Note: the PDK is modified. The flow below ran on ASAP7 with modified .lib files, in which the cells' delays, pin capacitances and power were randomly rescaled. The results are therefore not those of the original ASAP7. The other PDK files (.lef, .gds, wire RC) are unchanged.

<file path="src/rtl/glb_pe_pkg.sv">
// Shared types for the global PE loop controller: FSM states, config bundle, legality check.
package glb_pe_pkg;

  localparam int DEF_DATA_WIDTH = 16;
  localparam int DEF_NUM_ROW    = 4;
  localparam int DEF_NUM_COL    = 4;
  localparam int DEF_CNT_W      = 8;

  localparam int K_W   = $clog2(DEF_NUM_ROW + 1);
  localparam int ROW_W = $clog2(DEF_NUM_ROW);
  localparam int COL_W = $clog2(DEF_NUM_COL);

  typedef enum logic [2:0] {
    IDLE   = 3'd0,
    LOAD_W = 3'd1,
    STREAM = 3'd2,
    DRAIN  = 3'd3,
    DONE   = 3'd4
  } state_t;

  typedef struct packed {
    logic [K_W-1:0]         k;
    logic [DEF_CNT_W-1:0]   w;
    logic [DEF_CNT_W-1:0]   passes;
  } cfg_t;

  // A kernel must fit the array in both dimensions and the row must cover at least one window.
  function automatic logic cfg_legal(input int k, input int w, input int passes,
                                     input int max_row, input int max_col);
    return !(k == 0 || k > max_row || k > max_col || w < k || passes == 0);
  endfunction

endpackage

</file>
<file path="src/rtl/glb_pe_loop_ctrl.sv">
// Load-weights / stream-ifmap / drain-psum sequencer for the PE array, repeated per pass.
// Optional GLB_PE_LOOP_WT_REUSE_EN keeps weights resident after pass 0 (skips LOAD_W).
module glb_pe_loop_ctrl
  import glb_pe_pkg::*;
#(
  parameter int DATA_WIDTH = DEF_DATA_WIDTH,
  parameter int NUM_ROW    = DEF_NUM_ROW,
  parameter int NUM_COL    = DEF_NUM_COL,
  parameter int CNT_W      = DEF_CNT_W
) (
  input  logic                         clk,
  input  logic                         rst_n,
  input  logic                         start,
  input  logic [$clog2(NUM_ROW+1)-1:0] cfg_k,
  input  logic [CNT_W-1:0]             cfg_w,
  input  logic [CNT_W-1:0]             cfg_passes,
  output logic                         busy,
  output logic                         done,
  output logic                         err,
  input  logic                         src_valid,
  output logic                         src_ready,
  output logic [NUM_ROW-1:0]           wt_ld_en,
  output logic [$clog2(NUM_COL)-1:0]   wt_col,
  output logic                         if_en,
  output logic                         psum_valid,
  input  logic                         psum_ready,
  output logic                         psum_shift,
  output logic [CNT_W-1:0]             pass_idx
);

  if (DATA_WIDTH < 1 || NUM_ROW < 2 || NUM_COL < 2 || CNT_W < 2) begin : g_param_chk
    $error("glb_pe_loop_ctrl: unsupported parameter set");
  end

  state_t                      state;
  cfg_t                        cfg_q;
  logic [$clog2(NUM_ROW)-1:0]  row;
  logic [$clog2(NUM_COL)-1:0]  col;
  logic [CNT_W-1:0]            cnt;
  logic [CNT_W-1:0]            pass_q;
  logic                        err_q;
  logic                        xfer;
  logic                        col_last;
  logic                        row_last;
  logic                        strm_last;
  logic                        drn_last;
  logic                        pass_last;

  // Handshake outputs decode the state register only, so src_ready never looks at src_valid.
  assign busy       = (state != IDLE);
  assign src_ready  = (state == LOAD_W) || (state == STREAM);
  assign xfer       = src_valid & src_ready;
  assign wt_ld_en   = (state == LOAD_W && xfer) ? (NUM_ROW'(1) << row) : '0;
  assign wt_col     = col;
  assign if_en      = (state == STREAM) && xfer;
  assign psum_valid = (state == DRAIN);
  assign psum_shift = psum_valid & psum_ready;
  assign done       = (state == DONE);
  assign err        = err_q;
  assign pass_idx   = pass_q;

  assign col_last  = (K_W'(col) == cfg_q.k - K_W'(1));
  assign row_last  = (K_W'(row) == cfg_q.k - K_W'(1));
  assign strm_last = (cnt == cfg_q.w - CNT_W'(1));
  // Valid output positions of a k-wide window over w inputs: w-k+1.
  assign drn_last  = (cnt == cfg_q.w - CNT_W'(cfg_q.k));
  assign pass_last = (pass_q == cfg_q.passes - CNT_W'(1));

  always_ff @(posedge clk or negedge rst_n) begin
    if (!rst_n) begin
      state  <= IDLE;
      cfg_q  <= '0;
      row    <= '0;
      col    <= '0;
      cnt    <= '0;
      pass_q <= '0;
      err_q  <= 1'b0;
    end else begin
      err_q <= 1'b0;
      case (state)
        IDLE: begin
          if (start) begin
            cfg_q <= '{k: cfg_k, w: cfg_w, passes: cfg_passes};
            row    <= '0;
            col    <= '0;
            cnt    <= '0;
            pass_q <= '0;
            if (cfg_legal(int'(cfg_k), int'(cfg_w), int'(cfg_passes), NUM_ROW, NUM_COL))
              state <= LOAD_W;
            else
              err_q <= 1'b1;
          end
        end
        LOAD_W: begin
          if (xfer) begin
            if (col_last) begin
              col <= '0;
              if (row_last) begin
                row   <= '0;
                cnt   <= '0;
                state <= STREAM;
              end else begin
                row <= row + 1'b1;
              end
            end else begin
              col <= col + 1'b1;
            end
          end
        end
        STREAM: begin
          if (xfer) begin
            if (strm_last) begin
              cnt   <= '0;
              state <= DRAIN;
            end else begin
              cnt <= cnt + CNT_W'(1);
            end
          end
        end
        DRAIN: begin
          if (psum_shift) begin
            if (drn_last) begin
              cnt <= '0;
              row <= '0;
              col <= '0;
              if (pass_last) begin
                state <= DONE;
              end else begin
                pass_q <= pass_q + CNT_W'(1);
`ifdef GLB_PE_LOOP_WT_REUSE_EN
                state  <= STREAM;
`else
                state  <= LOAD_W;
`endif
              end
            end else begin
              cnt <= cnt + CNT_W'(1);
            end
          end
        end
        DONE: begin
          pass_q <= '0;
          state  <= IDLE;
        end
        default: state <= IDLE;
      endcase
    end
  end

endmodule

</file>
<file path="config.mk">
export PLATFORM = asap7
export DESIGN_NAME = glb_pe_loop_ctrl
export DESIGN_NICKNAME = d
export VERILOG_FILES = /design/src/rtl/glb_pe_pkg.sv /design/src/rtl/glb_pe_loop_ctrl.sv
export SDC_FILE = /design/constraint.sdc
export NUM_CORES = 1
export LEC_CHECK = 0
export BUFFER_PORTS_ARGS = -buffer_cell BUFx2_ASAP7_75t_R
export CELL_PAD_IN_SITES_DETAIL_PLACEMENT = 1
export CELL_PAD_IN_SITES_GLOBAL_PLACEMENT = 1
export CORE_AREA = 1 1 13.3 13.5
export CORNER = TC
export DETAILED_ROUTE_END_ITERATION = 10
export DIE_AREA = 0 0 14.3 14.5
export PLACE_DENSITY_LB_ADDON = 0.1
export REMOVE_ABC_BUFFERS = 1
export SLEW_MARGIN = 20
export SYNTH_ARGS = -nofsm -noshare
export SYNTH_HDL_FRONTEND = slang
export SYNTH_SLANG_ARGS = --single-unit
export TC_NLDM_LIB_FILES = /design/modified/asap7sc7p5t_AO_RVT_TT_nldm_211120.lib /design/modified/asap7sc7p5t_INVBUF_RVT_TT_nldm_220122.lib /design/modified/asap7sc7p5t_OA_RVT_TT_nldm_211120.lib /design/modified/asap7sc7p5t_SIMPLE_RVT_TT_nldm_211120.lib /design/modified/asap7sc7p5t_SEQ_RVT_TT_nldm_220123.lib
</file>
<file path="constraint.sdc">
# times in ps, capacitances in fF
create_clock -name clk -period 720 [get_ports clk]
set_input_delay 72 -clock clk [delete_from_list [all_inputs] [get_ports clk]]
set_output_delay 72 -clock clk [all_outputs]
set_load 2 [all_outputs]
</file>
<file path="asap7_excerpts/config.mk">
# Some lines of asap7/config.mk
# A value set with ?= is a default, which the design's own settings replace.
export DONT_USE_CELLS          = *x1p*_ASAP7* *xp*_ASAP7*
export DONT_USE_CELLS          += SDF* ICG*
export PLACE_DENSITY ?= 0.60
export MIN_ROUTING_LAYER       ?= M2
export MIN_CLK_ROUTING_LAYER   ?= M4
export MAX_ROUTING_LAYER       ?= M7
</file>
<file path="asap7_excerpts/tech.lef">
# Some lines of asap7/lef/asap7_tech_1x_201209.lef
LAYER M1
  TYPE ROUTING ;
  DIRECTION VERTICAL ;
  PITCH 0.036 ;
  WIDTH 0.018 ;
END M1
LAYER M2
  TYPE ROUTING ;
  DIRECTION HORIZONTAL ;
  WIDTH 0.018 ;
  PITCH 0.045 0.036 ;
END M2
LAYER M3
  TYPE ROUTING ;
  DIRECTION VERTICAL ;
  PITCH 0.036 ;
  WIDTH 0.018 ;
END M3
LAYER M4
  TYPE ROUTING ;
  DIRECTION HORIZONTAL ;
  PITCH 0.048 ;
  WIDTH 0.024 ;
END M4
LAYER M5
  TYPE ROUTING ;
  DIRECTION VERTICAL ;
  PITCH 0.048 ;
  WIDTH 0.024 ;
END M5
LAYER M6
  TYPE ROUTING ;
  DIRECTION HORIZONTAL ;
  PITCH 0.064 ;
  WIDTH 0.032 ;
END M6
LAYER M7
  TYPE ROUTING ;
  DIRECTION VERTICAL ;
  PITCH 0.064 ;
  WIDTH 0.032 ;
  TYPE ROUTING ;
  DIRECTION VERTICAL ;
END M7
# Some lines of asap7/lef/asap7sc7p5t_28_R_1x_220121a.lef
SITE asap7sc7p5t
  CLASS CORE ;
  SIZE 0.054 BY 0.270 ;
END asap7sc7p5t
</file>
<file path="asap7_excerpts/setRC.tcl">
# Some lines of asap7/setRC.tcl
# kohm/um and fF/um, for estimates until the routed wires are extracted.
set_layer_rc -layer M2 -resistance 4.62311E-02 -capacitance 1.84542E-01
set_layer_rc -layer M3 -resistance 3.63251E-02 -capacitance 1.53955E-01
set_layer_rc -layer M4 -resistance 2.03083E-02 -capacitance 1.89434E-01
set_layer_rc -layer M5 -resistance 1.93005E-02 -capacitance 1.71593E-01
set_layer_rc -layer M6 -resistance 1.18619E-02 -capacitance 1.76146E-01
set_layer_rc -layer M7 -resistance 1.25311E-02 -capacitance 1.47030E-01
set_wire_rc -signal -resistance 3.23151E-02 -capacitance 1.73323E-01
set_wire_rc -clock -resistance 5.13971E-02 -capacitance 1.44549E-01
</file>
<file path="asap7_excerpts/modified/cells.lib">
/* modified .lib (not the original values) */
/* An excerpt, not the whole library; the values are the modified ones that the flow read. Cells:
   for some kinds of gate, the type with the most instances after synthesis of the first run. Some
   cells of the worst setup path after synthesis of the first run are included. Delay tables are
   given for some arcs of that path, cut to the rows and columns near its slews and loads. Of an
   arc's conditions, only those that set its delay on the path are kept. The other tables are
   samples, cut to their first index points. All files have the units and conditions of the first.
   Other cells, attributes and tables are omitted. */
/* /design/modified/asap7sc7p5t_AO_RVT_TT_nldm_211120.lib (modified) */
library (asap7sc7p5t_AO_RVT_TT_nldm_211120) {
  delay_model : table_lookup;
  capacitive_load_unit (1,ff);
  leakage_power_unit : "1pW";
  time_unit : "1ps";
  voltage_unit : "1V";
  nom_voltage : 0.7;
  lu_table_template (delay_template_7x7_x1) {
    variable_1 : input_net_transition;
    variable_2 : total_output_net_capacitance;
  }
  power_lut_template (power_template_7x7_x1) {
    variable_1 : input_transition_time;
    variable_2 : total_output_net_capacitance;
  }
  cell (AO21x1_ASAP7_75t_R) {
    area : 0.08748;
    leakage_power () {
      value : 155.306;
    }
    pin (Y) {
      direction : output;
      function : "(A1 * A2) + (B)";
      max_capacitance : 46.08;
      internal_power () {
        related_pin : "B";
        when : "(!A1 * !A2)";
        rise_power (power_template_7x7_x1) {
          index_1 ("5, 10");
          index_2 ("0.72, 1.44, 2.88");
          values ( \
            "0.0616539, 0.0641269, 0.0661515", \
            "0.0591163, 0.0614496, 0.0635486" \
          );
        }
      }
    }
    pin (A1) {
      direction : input;
      capacitance : 0.489302;
    }
    pin (A2) {
      direction : input;
      capacitance : 0.501618;
    }
    pin (B) {
      direction : input;
      capacitance : 0.502249;
    }
  }
  cell (AO221x1_ASAP7_75t_R) {
    area : 0.1458;
    pin (Y) {
      direction : output;
      function : "(A1 * A2) + (B1 * B2) + (C)";
      max_capacitance : 46.08;
      timing () {
        related_pin : "B1";
        timing_sense : positive_unate;
        timing_type : combinational;
        when : "(A1 * !A2 * B2 * !C)";
        cell_rise (delay_template_7x7_x1) {
          index_1 ("10, 20");
          index_2 ("0.72, 1.44");
          values ( \
            "28.1507, 32.4576", \
            "31.816, 36.1063" \
          );
        }
      }
    }
    pin (A1) {
      direction : input;
      capacitance : 0.415281;
    }
    pin (A2) {
      direction : input;
      capacitance : 0.385093;
    }
    pin (B1) {
      direction : input;
      capacitance : 0.455696;
    }
    pin (B2) {
      direction : input;
      capacitance : 0.42676;
    }
    pin (C) {
      direction : input;
      capacitance : 0.423859;
    }
  }
}
/* /design/modified/asap7sc7p5t_INVBUF_RVT_TT_nldm_220122.lib (modified) */
library (asap7sc7p5t_INVBUF_RVT_TT_nldm_211120) {
  lu_table_template (delay_template_7x7_x1) {
    variable_1 : input_net_transition;
    variable_2 : total_output_net_capacitance;
  }
  cell (BUFx2_ASAP7_75t_R) {
    area : 0.0729;
    leakage_power () {
      value : 158.254;
    }
    pin (Y) {
      direction : output;
      function : "A";
      max_capacitance : 92.16;
    }
    pin (A) {
      direction : input;
      capacitance : 0.496879;
    }
  }
  cell (BUFx3_ASAP7_75t_R) {
    area : 0.08748;
    pin (Y) {
      direction : output;
      function : "A";
      max_capacitance : 92.16;
      timing () {
        related_pin : "A";
        timing_sense : positive_unate;
        timing_type : combinational;
        cell_rise (delay_template_7x7_x1) {
          index_1 ("10, 20");
          index_2 ("1.44, 2.88");
          values ( \
            "14.7129, 16.7727", \
            "17.5434, 19.5827" \
          );
        }
      }
    }
    pin (A) {
      direction : input;
      capacitance : 0.585519;
    }
  }
  cell (INVx1_ASAP7_75t_R) {
    area : 0.04374;
    leakage_power () {
      value : 49.1124;
    }
    pin (Y) {
      direction : output;
      function : "!A";
      max_capacitance : 46.08;
      timing () {
        related_pin : "A";
        timing_sense : negative_unate;
        timing_type : combinational;
        cell_rise (delay_template_7x7_x1) {
          index_1 ("20, 40");
          index_2 ("1.44, 2.88");
          values ( \
            "18.6277, 25.8208", \
            "25.2523, 34.448" \
          );
        }
      }
    }
    pin (A) {
      direction : input;
      capacitance : 0.51454;
    }
  }
}
/* /design/modified/asap7sc7p5t_OA_RVT_TT_nldm_211120.lib (modified) */
library (asap7sc7p5t_OA_RVT_TT_nldm_211120) {
  lu_table_template (delay_template_7x7_x1) {
    variable_1 : input_net_transition;
    variable_2 : total_output_net_capacitance;
  }
  cell (OA21x2_ASAP7_75t_R) {
    area : 0.10206;
    leakage_power () {
      value : 231.169;
    }
    pin (Y) {
      direction : output;
      function : "(A1 * B) + (A2 * B)";
      max_capacitance : 92.16;
      timing () {
        related_pin : "B";
        timing_sense : positive_unate;
        timing_type : combinational;
        when : "(A1 * !A2)";
        cell_rise (delay_template_7x7_x1) {
          index_1 ("5, 10, 20, 40");
          index_2 ("1.44, 2.88, 5.76");
          values ( \
            "25.4976, 29.8005, 37.2641", \
            "26.844, 31.1449, 38.6247", \
            "29.5219, 33.8159, 41.2822", \
            "34.2754, 38.6216, 46.1532" \
          );
        }
      }
    }
    pin (A1) {
      direction : input;
      capacitance : 0.549137;
    }
    pin (A2) {
      direction : input;
      capacitance : 0.579042;
    }
    pin (B) {
      direction : input;
      capacitance : 0.566927;
    }
  }
}
/* /design/modified/asap7sc7p5t_SIMPLE_RVT_TT_nldm_211120.lib (modified) */
library (asap7sc7p5t_SIMPLE_RVT_TT_nldm_211120) {
  lu_table_template (delay_template_7x7_x1) {
    variable_1 : input_net_transition;
    variable_2 : total_output_net_capacitance;
  }
  power_lut_template (power_template_7x7_x1) {
    variable_1 : input_transition_time;
    variable_2 : total_output_net_capacitance;
  }
  cell (AND3x1_ASAP7_75t_R) {
    area : 0.08748;
    leakage_power () {
      value : 125.95;
    }
    pin (Y) {
      direction : output;
      function : "(A * B * C)";
      max_capacitance : 46.08;
      timing () {
        related_pin : "C";
        timing_sense : positive_unate;
        timing_type : combinational;
        cell_rise (delay_template_7x7_x1) {
          index_1 ("5, 10, 20");
          index_2 ("0.72, 1.44");
          values ( \
            "25.8648, 30.0258", \
            "26.9557, 31.1096", \
            "28.8997, 33.0428" \
          );
        }
      }
    }
    pin (A) {
      direction : input;
      capacitance : 0.460009;
    }
    pin (B) {
      direction : input;
      capacitance : 0.431352;
    }
    pin (C) {
      direction : input;
      capacitance : 0.430786;
    }
  }
  cell (FAx1_ASAP7_75t_R) {
    area : 0.20412;
    leakage_power () {
      value : 286.455;
    }
    pin (CON) {
      direction : output;
      function : "(!A * !B) + (!A * !CI) + (!B * !CI)";
      max_capacitance : 46.08;
      timing () {
        related_pin : "CI";
        timing_sense : negative_unate;
        timing_type : combinational;
        when : "(!A * B)";
        cell_rise (delay_template_7x7_x1) {
          index_1 ("20, 40");
          index_2 ("0.72, 1.44");
          values ( \
            "29.3247, 36.8082", \
            "37.443, 45.1916" \
          );
        }
      }
    }
    pin (SN) {
      direction : output;
      function : "(A * B * !CI) + (A * !B * CI) + (!A * B * CI) + (!A * !B * !CI)";
      max_capacitance : 46.08;
    }
    pin (A) {
      direction : input;
      capacitance : 1.6808;
    }
    pin (B) {
      direction : input;
      capacitance : 1.83697;
    }
    pin (CI) {
      direction : input;
      capacitance : 1.3749;
    }
  }
  cell (NAND2x1_ASAP7_75t_R) {
    area : 0.08748;
    leakage_power () {
      value : 117.694;
    }
    pin (Y) {
      direction : output;
      function : "(!A) + (!B)";
      max_capacitance : 46.08;
      timing () {
        related_pin : "A";
        timing_sense : negative_unate;
        timing_type : combinational;
        cell_fall (delay_template_7x7_x1) {
          index_1 ("20, 40");
          index_2 ("0.72, 1.44");
          values ( \
            "11.2749, 13.9294", \
            "14.0157, 17.2876" \
          );
        }
      }
    }
    pin (A) {
      direction : input;
      capacitance : 0.802048;
    }
    pin (B) {
      direction : input;
      capacitance : 0.802168;
    }
  }
  cell (NOR2x1_ASAP7_75t_R) {
    area : 0.08748;
    leakage_power () {
      value : 80.4215;
    }
    pin (Y) {
      direction : output;
      function : "(!A * !B)";
      max_capacitance : 46.08;
      timing () {
        related_pin : "A";
        timing_sense : negative_unate;
        timing_type : combinational;
        cell_rise (delay_template_7x7_x1) {
          index_1 ("5, 10, 20");
          index_2 ("0.72, 1.44");
          values ( \
            "10.4457, 13.6034", \
            "12.138, 15.3206", \
            "14.8248, 18.3663" \
          );
        }
      }
    }
    pin (A) {
      direction : input;
      capacitance : 0.75102;
    }
    pin (B) {
      direction : input;
      capacitance : 0.762885;
    }
  }
  cell (OR3x1_ASAP7_75t_R) {
    area : 0.08748;
    leakage_power () {
      value : 149.168;
    }
    pin (Y) {
      direction : output;
      function : "(A) + (B) + (C)";
      max_capacitance : 46.08;
      timing () {
        related_pin : "A";
        timing_sense : positive_unate;
        timing_type : combinational;
        cell_rise (delay_template_7x7_x1) {
          index_1 ("5, 10, 20");
          index_2 ("0.72, 1.44");
          values ( \
            "9.71243, 11.9464", \
            "10.9357, 13.1655", \
            "13.0344, 15.2696" \
          );
        }
      }
    }
    pin (A) {
      direction : input;
      capacitance : 0.520528;
    }
    pin (B) {
      direction : input;
      capacitance : 0.486695;
    }
    pin (C) {
      direction : input;
      capacitance : 0.486946;
    }
  }
  cell (TIEHIx1_ASAP7_75t_R) {
    area : 0.04374;
    leakage_power () {
      value : 0.666393;
    }
    pin (H) {
      direction : output;
      function : "1";
    }
  }
  cell (XNOR2x2_ASAP7_75t_R) {
    area : 0.16038;
    leakage_power () {
      value : 331.152;
    }
    pin (Y) {
      direction : output;
      function : "(A * B) + (!A * !B)";
      max_capacitance : 92.16;
      timing () {
        related_pin : "B";
        timing_sense : negative_unate;
        timing_type : combinational;
        when : "!A";
        cell_fall (delay_template_7x7_x1) {
          index_1 ("20, 40, 80, 160");
          index_2 ("1.44, 2.88");
          values ( \
            "42.4444, 46.4901", \
            "46.7996, 50.84", \
            "53.0481, 57.0593", \
            "61.8282, 65.8544" \
          );
        }
      }
      internal_power () {
        related_pin : "B";
        when : "!A";
        rise_power (power_template_7x7_x1) {
          index_1 ("5, 10, 20");
          index_2 ("1.44, 2.88, 5.76");
          values ( \
            "0.274227, 0.278616, 0.282929", \
            "0.27201, 0.276217, 0.280372", \
            "0.268745, 0.272952, 0.277344" \
          );
        }
      }
    }
    pin (A) {
      direction : input;
      capacitance : 0.719765;
    }
    pin (B) {
      direction : input;
      capacitance : 0.695858;
    }
  }
}
/* /design/modified/asap7sc7p5t_SEQ_RVT_TT_nldm_220123.lib (modified) */
library (asap7sc7p5t_SEQ_RVT_TT_nldm_220123) {
  lu_table_template (delay_template_7x7) {
    variable_1 : input_net_transition;
    variable_2 : total_output_net_capacitance;
  }
  power_lut_template (passive_power_template_7x1) {
    variable_1 : input_transition_time;
  }
  cell (DFFASRHQNx1_ASAP7_75t_R) {
    area : 0.37908;
    leakage_power () {
      value : 256.814;
    }
    pin (QN) {
      direction : output;
      function : "IQN";
      max_capacitance : 46.08;
      timing () {
        related_pin : "CLK";
        timing_sense : non_unate;
        timing_type : rising_edge;
        cell_fall (delay_template_7x7) {
          index_1 ("5, 10");
          index_2 ("1.44, 2.88, 5.76, 11.52");
          values ( \
            "48.2504, 55.7894, 66.9356, 84.8758", \
            "49.6821, 57.2247, 68.3708, 86.315" \
          );
        }
      }
    }
    pin (CLK) {
      direction : input;
      capacitance : 0.393464;
      internal_power () {
        when : "(!D * !RESETN * !SETN * !QN)";
        rise_power (passive_power_template_7x1) {
          index_1 ("5, 10");
          values ( \
            "0.248323, 0.24562" \
          );
        }
      }
    }
    pin (D) {
      direction : input;
      capacitance : 0.477427;
    }
    pin (RESETN) {
      direction : input;
      capacitance : 0.628821;
    }
    pin (SETN) {
      direction : input;
      capacitance : 0.917532;
    }
    ff (IQN,IQNN) {
      clear : "!SETN";
      clocked_on : "CLK";
      next_state : "!D";
      preset : "!RESETN";
    }
  }
}
</file>
Results with the modified .lib:
# After elaboration in Yosys (flattened, before gate mapping)
# Cells that the tools add are included.
# word_totals
reg_bits,43
memories,0
latchBits,0
ram_bits,0
mem_bits_ro,0
# classes
div,0
shifts,1
bitwise,2
reduce_logical,20
mul,0
addsub,8
muxes,38
n_lt_le_gt_ge,2
eq_ne,19
# ops
op,n
$mux W8,11
$pmux W8 S4,1
$mux W3,10
$eq A8 B8 Y1,3
$pmux W8 S3,1
$add A8 B1 Y8 const B,2
$mux W2,8
$ne A2 B2 Y1 const B,8
$sub A8 B1 Y8 const B,2
$pmux W2 S3,2
$pmux W3 S4,1
$reduce_and A5 Y1,2
$reduce_and A9 Y1,1
$reduce_bool A3 Y1,3
$logic_not A8 Y1,1
$lt A8 B3 Y1,1
$sub A8 B3 Y8,1
$reduce_and A7 Y1,1
$eq A2 B3 Y1,2
$eq A3 B2 Y1 const B,2
$logic_not A3 Y1,2
$reduce_and A6 Y1,1
$logic_or A1 B1 Y1,5
$add A2 B1 Y2 const B,2
12 further kinds,17

# Logic depth before layout (Yosys ltp)
# Gate-level depths: netlist of the first run.
# depth
word_depth,8
ltp_mapped,11

# Worst setup path before layout of the first run
# No wires, ideal clock.
# synth_path
path_kind,register to register
from,register cfg_q[16] (netlist bit)
to,register pass_q[1] (netlist: pass_idx[1])
t_arrival_ps,372.4
stages_incl_launch_ff,12
setup_time_ps,15.1
n_path_buf,1
setup_slack_ps,332.5
synth_period_minus_slack_ps,387.5
cell_sequence,DFFASRHQNx1 > INVx1 > NAND2x1 > FAx1 > XNOR2x2 > XNOR2x2 > AND3x1 > OA21x2 > AND2x4 > AND3x4 > AO221x1 > BUFx3
# synth_via
elab_chain_cells,4
# synth_rtl
element,line,rtl
"start, declared",glb_pe_loop_ctrl.sv:36,cfg_t cfg_q;
"start signal, assigned",glb_pe_loop_ctrl.sv:83,"cfg_q <= '{k: cfg_k, w: cfg_w, passes: cfg_passes};"
$sub A8 B3 Y8,glb_pe_loop_ctrl.sv:66,assign drn_last = (cnt == cfg_q.w - CNT_W'(cfg_q.k));
$eq A8 B8 Y1,glb_pe_loop_ctrl.sv:66,
$ne A2 B1 Y1 (no line),-,
$reduce_and A5 Y1 (no line),-,
"end signal, assigned",glb_pe_loop_ctrl.sv:129,pass_q <= pass_q + CNT_W'(1);
"end, declared",glb_pe_loop_ctrl.sv:40,logic [CNT_W-1:0] pass_q;
# Every way passes these cells.
# A chain may end at the register's enable or synchronous reset.

# Worst setup path after layout of the first run
# layout_path
from,register state[0]
to,register cnt[3]
# layout_via
elab_chain_cells,5
elab_cells_between_ends,16
cone_classes,eq/ne (9); mux (1); bitwise (2); reduce/logical (4)
# layout_rtl
element,line,rtl
"start, declared",glb_pe_loop_ctrl.sv:35,state_t state;
"start signal, assigned",glb_pe_loop_ctrl.sv:71,state <= IDLE;
"start signal, assigned",glb_pe_loop_ctrl.sv:89,state <= LOAD_W;
"start signal, assigned",glb_pe_loop_ctrl.sv:101,state <= STREAM;
$eq A3 B1 Y1 or $eq A3 B2 Y1 (tied branches),"glb_pe_loop_ctrl.sv:51, glb_pe_loop_ctrl.sv:80",
$logic_or A1 B1 Y1,glb_pe_loop_ctrl.sv:51,assign src_ready = (state == LOAD_W) || (state == STREAM);
$and A1 B1 Y1,glb_pe_loop_ctrl.sv:52,assign xfer = src_valid & src_ready;
$ne A2 B2 Y1 (no line),-,
$reduce_and A7 Y1 (no line),-,
"end signal, assigned",glb_pe_loop_ctrl.sv:116,cnt <= cnt + CNT_W'(1);
"end signal, assigned",glb_pe_loop_ctrl.sv:137,cnt <= cnt + CNT_W'(1);
"end, declared",glb_pe_loop_ctrl.sv:39,logic [CNT_W-1:0] cnt;
# Parallel ways exist; a longest one is shown, timed or not.

# Use of the excerpt's cells after synthesis of the first run
# synth_cell_usage
cell,n,area_um2
DFFASRHQNx1,43,16.300
INVx1,36,1.575
AO21x1,34,2.974
NOR2x1,28,2.449
OR3x1,25,2.187
AND3x1,21,1.837
NAND2x1,20,1.750
XNOR2x2,19,3.047
OA21x2,12,1.225
BUFx2,11,0.802
AO221x1,10,1.458
BUFx3,8,0.700
FAx1,1,0.204
TIEHIx1,1,0.044
types not in the excerpt (25),106,12.539
all cells,375,49.091

# Worst setup path after synthesis of the first run, arc by arc
# No wires, ideal clock.
# synth_path_start
path_kind,register to register
launch_clk_at_ps,0.0
# synth_arcs
cell,pins,edges,input_transition_ps,load_cap_fF,cell_delay_ps,t_out_ps
DFFASRHQNx1,CLK to QN,rise to fall,0.0,3.63,57.3,57.3
INVx1,A to Y,fall to rise,35.6,2.40,29.6,86.9
NAND2x1,A to Y,rise to fall,35.7,1.37,16.3,103.2
FAx1,CI to CON,fall to rise,21.0,0.70,29.5,132.6
XNOR2x2,B to Y,rise to fall,52.5,0.62,46.4,179.1
XNOR2x2,B to Y,fall to rise,10.6,0.43,30.7,209.7
AND3x1,C to Y,rise to rise,9.2,1.00,28.4,238.1
OA21x2,B to Y,rise to rise,16.8,2.52,31.9,270.0
AND2x4,A to Y,rise to rise,19.7,2.61,24.6,294.6
AND3x4,B to Y,rise to rise,13.7,3.19,33.2,327.8
AO221x1,B1 to Y,rise to rise,16.8,0.59,29.8,357.6
BUFx3,A to Y,rise to rise,14.8,0.48,14.7,372.4
# synth_capture
t_arrival_ps,372.4
required_ps,704.9
setup_slack_ps,332.5

Results with the modified .lib:
==> impl_metrics.yaml, run 1 <==
sta:
  fin_setup_tns_ps: 0
  period_share: 0.591
  setup_viol: 0
  fin_skew_ps: 2.88
  max_slew_margin: 0.489
  min_period_ps: 426
  rsz0062_at_grt: "no"
  hold_violations: 0
  slew_viol_final: 0
  fmax_mhz: 2350
  worst_pin_slew_ps: 164
yosys:
  netlist_instances: 375
  synth_top_area_cell: "DFFASRHQNx1"
  synth_cell_types: 39
  yosysSeqAreaShare: 0.332
  synth_flop_cell: "DFFASRHQNx1"
  synth_top_area_frac: 0.332
  synth-seq-cells: 43
  synthTopCellsByArea: "DFFASRHQNx1, XNOR2x2, AO21x1, NOR2x1, OR3x1"
  yosysWarnings: 1
  synth_area_sq_um: 49.1
  syn_area_per_cell_sq_um: 0.131
  async_flop_share: 1.00
global_route:
  grt_overflow: 0
  grt_max_degree: 44
  grt.total_usage: 0.0699
  grt_first_pass_wirelength_mm: 1.86
  grt_pass1_vias: 3707
layout:
  insertedDiodeCount: 0
  fillCellCount: 961
  final_cell_area_sq_um: 56.0
  syn2layout_area_growth_pct: 14.2
  finalNetCount: 474
  layout-drive-gt1-share: 0.291
drt:
  ant_nets: 0
  vias_per_cell: 6.88
  wl_per_cell_um: 2.13
  drt_iter0_drc: 95
  drc: 0
  wl_m2_um: 473
  wl_mm: 1.15
  dr.pass1.iters: 4
  vias: 3729
  wl_m3_um: 589
  route.m4.wl_um: 58
power_and_ir_drop:
  peakVddDrop_mv: 1.25
  p_leak_nw: 45.7
  p_per_area_nw_per_um2: 7580
  p_total_mw: 0.425
clock_network:
  postCtsSetupRepairBufs: 0
  cts_root_buf: "BUFx4"
  clock_latency_ps: 50
  hold_buffers: 0
  cts_num_sinks: 43
  numCtsBuffers: 5
  cts_buffer_depth: 2
  cts.repair.resized: 0
  clk_pin_slew_worst_paths_ps: 22
  cts_tree: "done"
  h-tree-depth: 2
worst_hold_path:
  whs_endpoint: "cfg_q[6]$_DFFE_PN0P_"
  hp-class: "primary input to register"
  hp-start: "cfg_passes[6]"
  hold_path_depth: 2
placement:
  place_hpwl_um: 881
  placed_cell_area_sq_um: 55.3
  gp_congestion: 0.554
  portBuffers: 44
critical_path:
  cp-end-kind: "register"
  r2r-start: "state[0]$_DFFE_PN0P_"
  worstSetupPathType: "register to register"
  worstSetupStartpointType: "register"
  critical_path_required_ps: 752
  worstPathArrival_ps: 457
  r2r_slack_ps: 294
  worst-r2r-cell-count: 7
  cp_max_fo: 14
  rr_endpoint: "cnt[3]$_DFFE_PN0P_"
run_status:
  status: "finished clean"
floorplanning:
  io_pins: 45
  start_util: 0.322
  num_rows: 46
  die_h_um: 14.5
  core_area_sq_um: 152
  die_w_um: 14.3
  die_area_sq_um: 207
job:
  drv_cap: 0
==> sequential cells by signal (all words and copies together), names as in the netlist <==
register  cells
pass_idx      8
cfg_q        19
wt_col        2
row           2
cnt           8
state         3
err           1
==> cell usage after synthesis, types with 4 or more instances <==
library cell and number:
AND2x2 9, AND3x1 21, AND4x1 8, AND5x1 4, AO21x1 34, AO221x1 10, AO22x1 4, BUFx2 11
BUFx3 8, DFFASRHQNx1 43, INVx1 36, INVx2 7, NAND2x1 20, NOR2x1 28, OA211x2 11, OA21x2 12
OAI21x1 10, OAI22x1 6, OR2x2 5, OR3x1 25, OR4x1 11, XNOR2x2 19, XOR2x2 9
==> layout by cell type, fill, tap and decap left out, types with 7 or more instances in the layout <==
| master | synthesis | routed |
|---|---|---|
| INVx1 | 36 | 36 |
| BUFx2 | 11 | 45 |
| OR4x1 | 11 | 11 |
| NOR2x1 | 28 | 28 |
| XNOR2x2 | 19 | 19 |
| OR3x1 | 25 | 25 |
| DFFASRHQNx1 | 43 | 43 |
| AND4x1 | 8 | 8 |
| AO21x1 | 34 | 34 |
| AND3x1 | 21 | 21 |
| NAND2x1 | 20 | 20 |
| AO221x1 | 10 | 10 |
| INVx2 | 7 | 7 |
| OA21x2 | 12 | 12 |
| XOR2x2 | 9 | 9 |
| OAI21x1 | 10 | 10 |
| AND2x2 | 9 | 9 |
| TIEHIx1 | 1 | 43 |
| OA211x2 | 11 | 11 |
==> cell families after synthesis <==
kind of cell | Yosys count | share of synthesized area
compound gates | 95 | 0.217
xor+xnor | 31 | 0.102
fa+ha+maj | 2 | 0.00683
buf+inv | 63 | 0.0731
flops | 43 | 0.332
other cells | 1 | 0.000891
simple gates | 140 | 0.268
==> layer usage <==
metal	vias up	part of all wire	track usage
M4	35	0.050	0.0217
M1	1410	-	-
M2	2148	0.41	0.151
M5	0	0.027	0.0180
M6	0	0	0
M7	-	0	0
M3	136	0.51	0.148
==> worst max-delay path: stages (launching register included) <==
cell	delay [ps]
DFFASRHQNx1	77
INVx1	50
AND3x1	55
AND3x1	46
OR3x1	40
NOR2x1	50
OA211x2	66
OAI22x1	17
==> worst max-delay path by stage <==
stage / from / end / slack (ps)
after floorplan: cfg_q[16]$_DFFE_PN0P_ / row[1]$_DFFE_PN0P_ / 343
after global placement: state[0]$_DFFE_PN0P_ / cnt[4]$_DFFE_PN0P_ / 310
after detailed placement: state[0]$_DFFE_PN0P_ / cnt[4]$_DFFE_PN0P_ / 301
after CTS: state[0]$_DFFE_PN0P_ / cnt[3]$_DFFE_PN0P_ / 298
after global routing: state[0]$_DFFE_PN0P_ / cnt[3]$_DFFE_PN0P_ / 272
final: state[0]$_DFFE_PN0P_ / cnt[3]$_DFFE_PN0P_ / 294
==> cell type report <==
type,count,area (sq um),share of cell area
Clock inverter,2,0.146,0.00260
Timing Repair Buffer,44,3.21,0.0572
Inverter,44,2.08,0.0372
Multi-Input combinational cell,268,29.2,0.520
Tap cell,92,2.68,0.0479
Sequential cell,43,16.3,0.291
Tie cell,43,1.88,0.0336
Clock buffer,6,0.583,0.0104
==> stage by stage <==
step | util | std cells | hold WS, ps | setup slack, ps
3_3_place_gp | 0.363 | 534 | 59.7 | 310
4_1_cts | 0.368 | 542 | 43.1 | 298
2_1_floorplan | - | 398 | 53.3 | 343
5_1_grt | 0.368 | 542 | 41.7 | 272
3_5_place_dp | 0.363 | 534 | 59.4 | 301
6_report | 0.368 | 542 | 44.1 | 294
==> where the power goes <==
part,switching [mW],internal (mW)
logic,0.137,0.115
clock network,0.0231,0.00924
registers,0.0472,0.0938
(Power assumes the default switching activity.)
==> run 2, diff against run 1 <==
--- a/config.mk
+++ b/config.mk
@@ -5,13 +5,14 @@
 export SDC_FILE = /design/constraint.sdc
 export NUM_CORES = 1
 export LEC_CHECK = 0
+export ABC_AREA = 1
 export BUFFER_PORTS_ARGS = -buffer_cell BUFx2_ASAP7_75t_R
 export CELL_PAD_IN_SITES_DETAIL_PLACEMENT = 1
 export CELL_PAD_IN_SITES_GLOBAL_PLACEMENT = 1
-export CORE_AREA = 1 1 13.3 13.5
+export CORE_AREA = 1 1 14 14.2
 export CORNER = TC
 export DETAILED_ROUTE_END_ITERATION = 10
-export DIE_AREA = 0 0 14.3 14.5
+export DIE_AREA = 0 0 15 15.2
 export PLACE_DENSITY_LB_ADDON = 0.1
 export REMOVE_ABC_BUFFERS = 1
 export SLEW_MARGIN = 20
==> constraint.sdc (replaced) <==
# times in ps, capacitances in fF
create_clock -name clk -period 440 [get_ports clk]
set_input_delay 44 -clock clk [delete_from_list [all_inputs] [get_ports clk]]
set_output_delay 44 -clock clk [all_outputs]
set_load 2 [all_outputs]
Results with the modified .lib:
==> impl_metrics.yaml, run 2 <==
floorplanning:
  io_pins: 45
  die_h_um: 15.2
  start_util: 0.322
  core_area_sq_um: 168
  num_rows: 48
  die_area_sq_um: 228
  die_w_um: 15
yosys:
  netlist_instances: 438
  synth_top_area_frac: 0.301
  synth-seq-cells: 43
  yosysSeqAreaShare: 0.301
  synth_xor_area_frac: 0.0949
  yosysWarnings: 1
  async_flop_share: 1.00
  synth.most_common_cell: "NOR2x1"
  synthAdderAreaFrac: 0.00377
  yosys.area_share.simple: 0.378
  synth_top_area_cell: "DFFASRHQNx1"
  synthTopCellsByArea: "DFFASRHQNx1, NOR2x1, NAND2x1, XOR2x2, OAI21x1"
  ys_top_cells_by_count: "NOR2x1, NAND2x1, INVx1"
  synth_area_sq_um: 54.1
  synth_comb_area_leader: "simple AND/OR/NAND/NOR gates"
  synth_flop_cell: "DFFASRHQNx1"
  syn_area_per_cell_sq_um: 0.123
  synth_compound_area_frac: 0.148
  synth_cell_types: 30
placement:
  gp_congestion: 0.552
  dp.cells: 612
  portBuffers: 44
  place_hpwl_um: 912
critical_path:
  path_cells: "INVx1, FAx1, XOR2x2, XOR2x2, OR3x1, OR3x1, OR4x1, NOR2x1, AOI21x1, OAI21x1, NAND2x2"
  worstSetupPathType: "register to register"
  cp-end-kind: "register"
  cp_slowest_cell: "DFFASRHQNx1"
  cp_max_fo: 12
  worstSetupStartpointType: "register"
  worstPathArrival_ps: 462
  critical_path_required_ps: 485
  cp_slowest_stage_delay_ps: 64
global_route:
  grt_overflow: 0
  grt_max_degree: 44
  grt_pass1_vias: 3737
  grt.total_usage: 0.0637
  grt_first_pass_wirelength_mm: 1.84
clock_network:
  cts_num_sinks: 43
  numCtsBuffers: 5
  h-tree-depth: 2
  postCtsSetupRepairBufs: 0
  cts_buffer_depth: 2
  cts_tree: "done"
  cts_root_buf: "BUFx4"
  clk_pin_slew_worst_paths_ps: 20
  cts.repair.resized: 0
  hold_buffers: 0
  clock_latency_ps: 49
drt:
  vias: 3748
  vias_per_cell: 6.05
  dr.pass1.iters: 3
  ant_nets: 0
  drt_iter0_drc: 65
  wl_per_cell_um: 1.83
  wl_mm: 1.14
  drc: 0
sta:
  min_period_ps: 417
  fin_setup_tns_ps: 0
  slew_viol_final: 0
  fin_skew_ps: 3.19
  worst_pin_slew_ps: 166
  setup_viol: 0
  fmax_mhz: 2400
  rsz0062_at_grt: "no"
  holdWs_ps: 20.8
  max_slew_margin: 0.480
  hold_violations: 0
  period_share: 0.948
power_and_ir_drop:
  peakVddDrop_mv: 1.97
  p_total_mw: 0.680
  p_per_area_nw_per_um2: 11000
  p_leak_nw: 50.7
layout:
  layout-drive-gt1-share: 0.279
  insertedDiodeCount: 0
  final_common_cell: "NOR2x1"
  final_cell_mix: "NOR2x1, NAND2x1, INVx1"
  finalNetCount: 548
  regMostFlops: "cfg_q"
  syn2layout_area_growth_pct: 14.5
  largest_reg_flops: 19
  final_cells: 619
job:
  drv_cap: 0
worst_hold_path:
  hp-class: "primary input to register"
run_status:
  status: "finished clean"
[run 2: changes by cell type after synthesis, moves of 8 or more]
| cell | before | now |
|---|---|---|
| AOI21x1 | 3 | 12 |
| INVx1 | 36 | 50 |
| AO221x1 | 10 | 0 |
| OA211x2 | 11 | 2 |
| NOR2x1 | 28 | 59 |
| AND4x1 | 8 | 0 |
| AND3x1 | 21 | 13 |
| NAND2x1 | 20 | 53 |
| NAND2x2 | 0 | 14 |
| OAI21x1 | 10 | 24 |
| XNOR2x2 | 19 | 4 |
| XOR2x2 | 9 | 28 |
| OR4x1 | 11 | 20 |
| AO21x1 | 34 | 19 |
[run 2: path summary, 6_finish.rpt]
check                                     start                      end  slack [ps]  cells after the start
min in group asynchronous                 rst_n  pass_idx[4]$_DFFE_PN0P_          22                      1
min reg2reg                cfg_q[5]$_DFFE_PN0P_     cfg_q[5]$_DFFE_PN0P_          64                      2
min                                       start            err$_DFF_PN0_          21                      2
max                        cfg_q[9]$_DFFE_PN0P_  pass_idx[5]$_DFFE_PN0P_          23                     11
max reg2reg                cfg_q[9]$_DFFE_PN0P_  pass_idx[5]$_DFFE_PN0P_          23                     11
max in group asynchronous                 rst_n    cfg_q[13]$_DFFE_PN0P_         385                      1
[run 2: area by class of cell]
class | instances | area (sq um)
fill | 1103 | 106
multi-input combinational | 321 | 33.8
sequential | 43 | 16.3
timing repair buffer | 50 | 3.73
tap | 96 | 2.80
inverter | 59 | 2.77
tie | 43 | 1.88
clock buffer | 6 | 0.583
clock inverter | 1 | 0.0729
[run 2: per-stage QoR]
stage	area, sq um	worst slack [ps]	utilization
floorplan	54.7	26.0	-
global placement	61.3	31.2	0.365
detailed placement	61.3	20.4	0.365
CTS	61.9	20.9	0.369
global route	61.9	1.87	0.369
finish	61.9	22.8	0.369
[run 2: cells by family after synthesis]
kind of cell / Yosys count
AO/OA/AOI/OAI: 75
other: 1
XOR/XNOR: 32
AND/OR/NAND/NOR: 213
buffers and inverters: 73
flip-flops: 43
adder cells (fa/ha/maj): 1
[run 2: critical path, delay by kind of cell (launching register included)]
kind | cells | cell delay [ps]
XOR/XNOR | 2 | 76
adder cells (fa/ha/maj) | 1 | 34
AO/OA/AOI/OAI | 2 | 92
AND/OR/NAND/NOR | 5 | 101
buffers and inverters | 1 | 43
flip-flops | 1 | 64
[run 2: power by group]
group | internal [mW] | total (mW) | leakage, nW | switching [mW]
clock network | 0.0146 | 0.0494 | 0.845 | 0.0348
registers | 0.137 | 0.184 | 6.21 | 0.0467
logic | 0.174 | 0.447 | 43.6 | 0.273
total | 0.326 | 0.680 | 50.7 | 0.355
[run 2: layer usage]
layer,share of wire,wire length (um),track usage,up-vias
M7,0,0,0,-
M1,-,-,-,1535
M6,0,0,0,0
M4,0.047,53,0.0149,19
M3,0.46,524,0.122,108
M2,0.46,526,0.152,2086
M5,0.026,30,0.0214,0
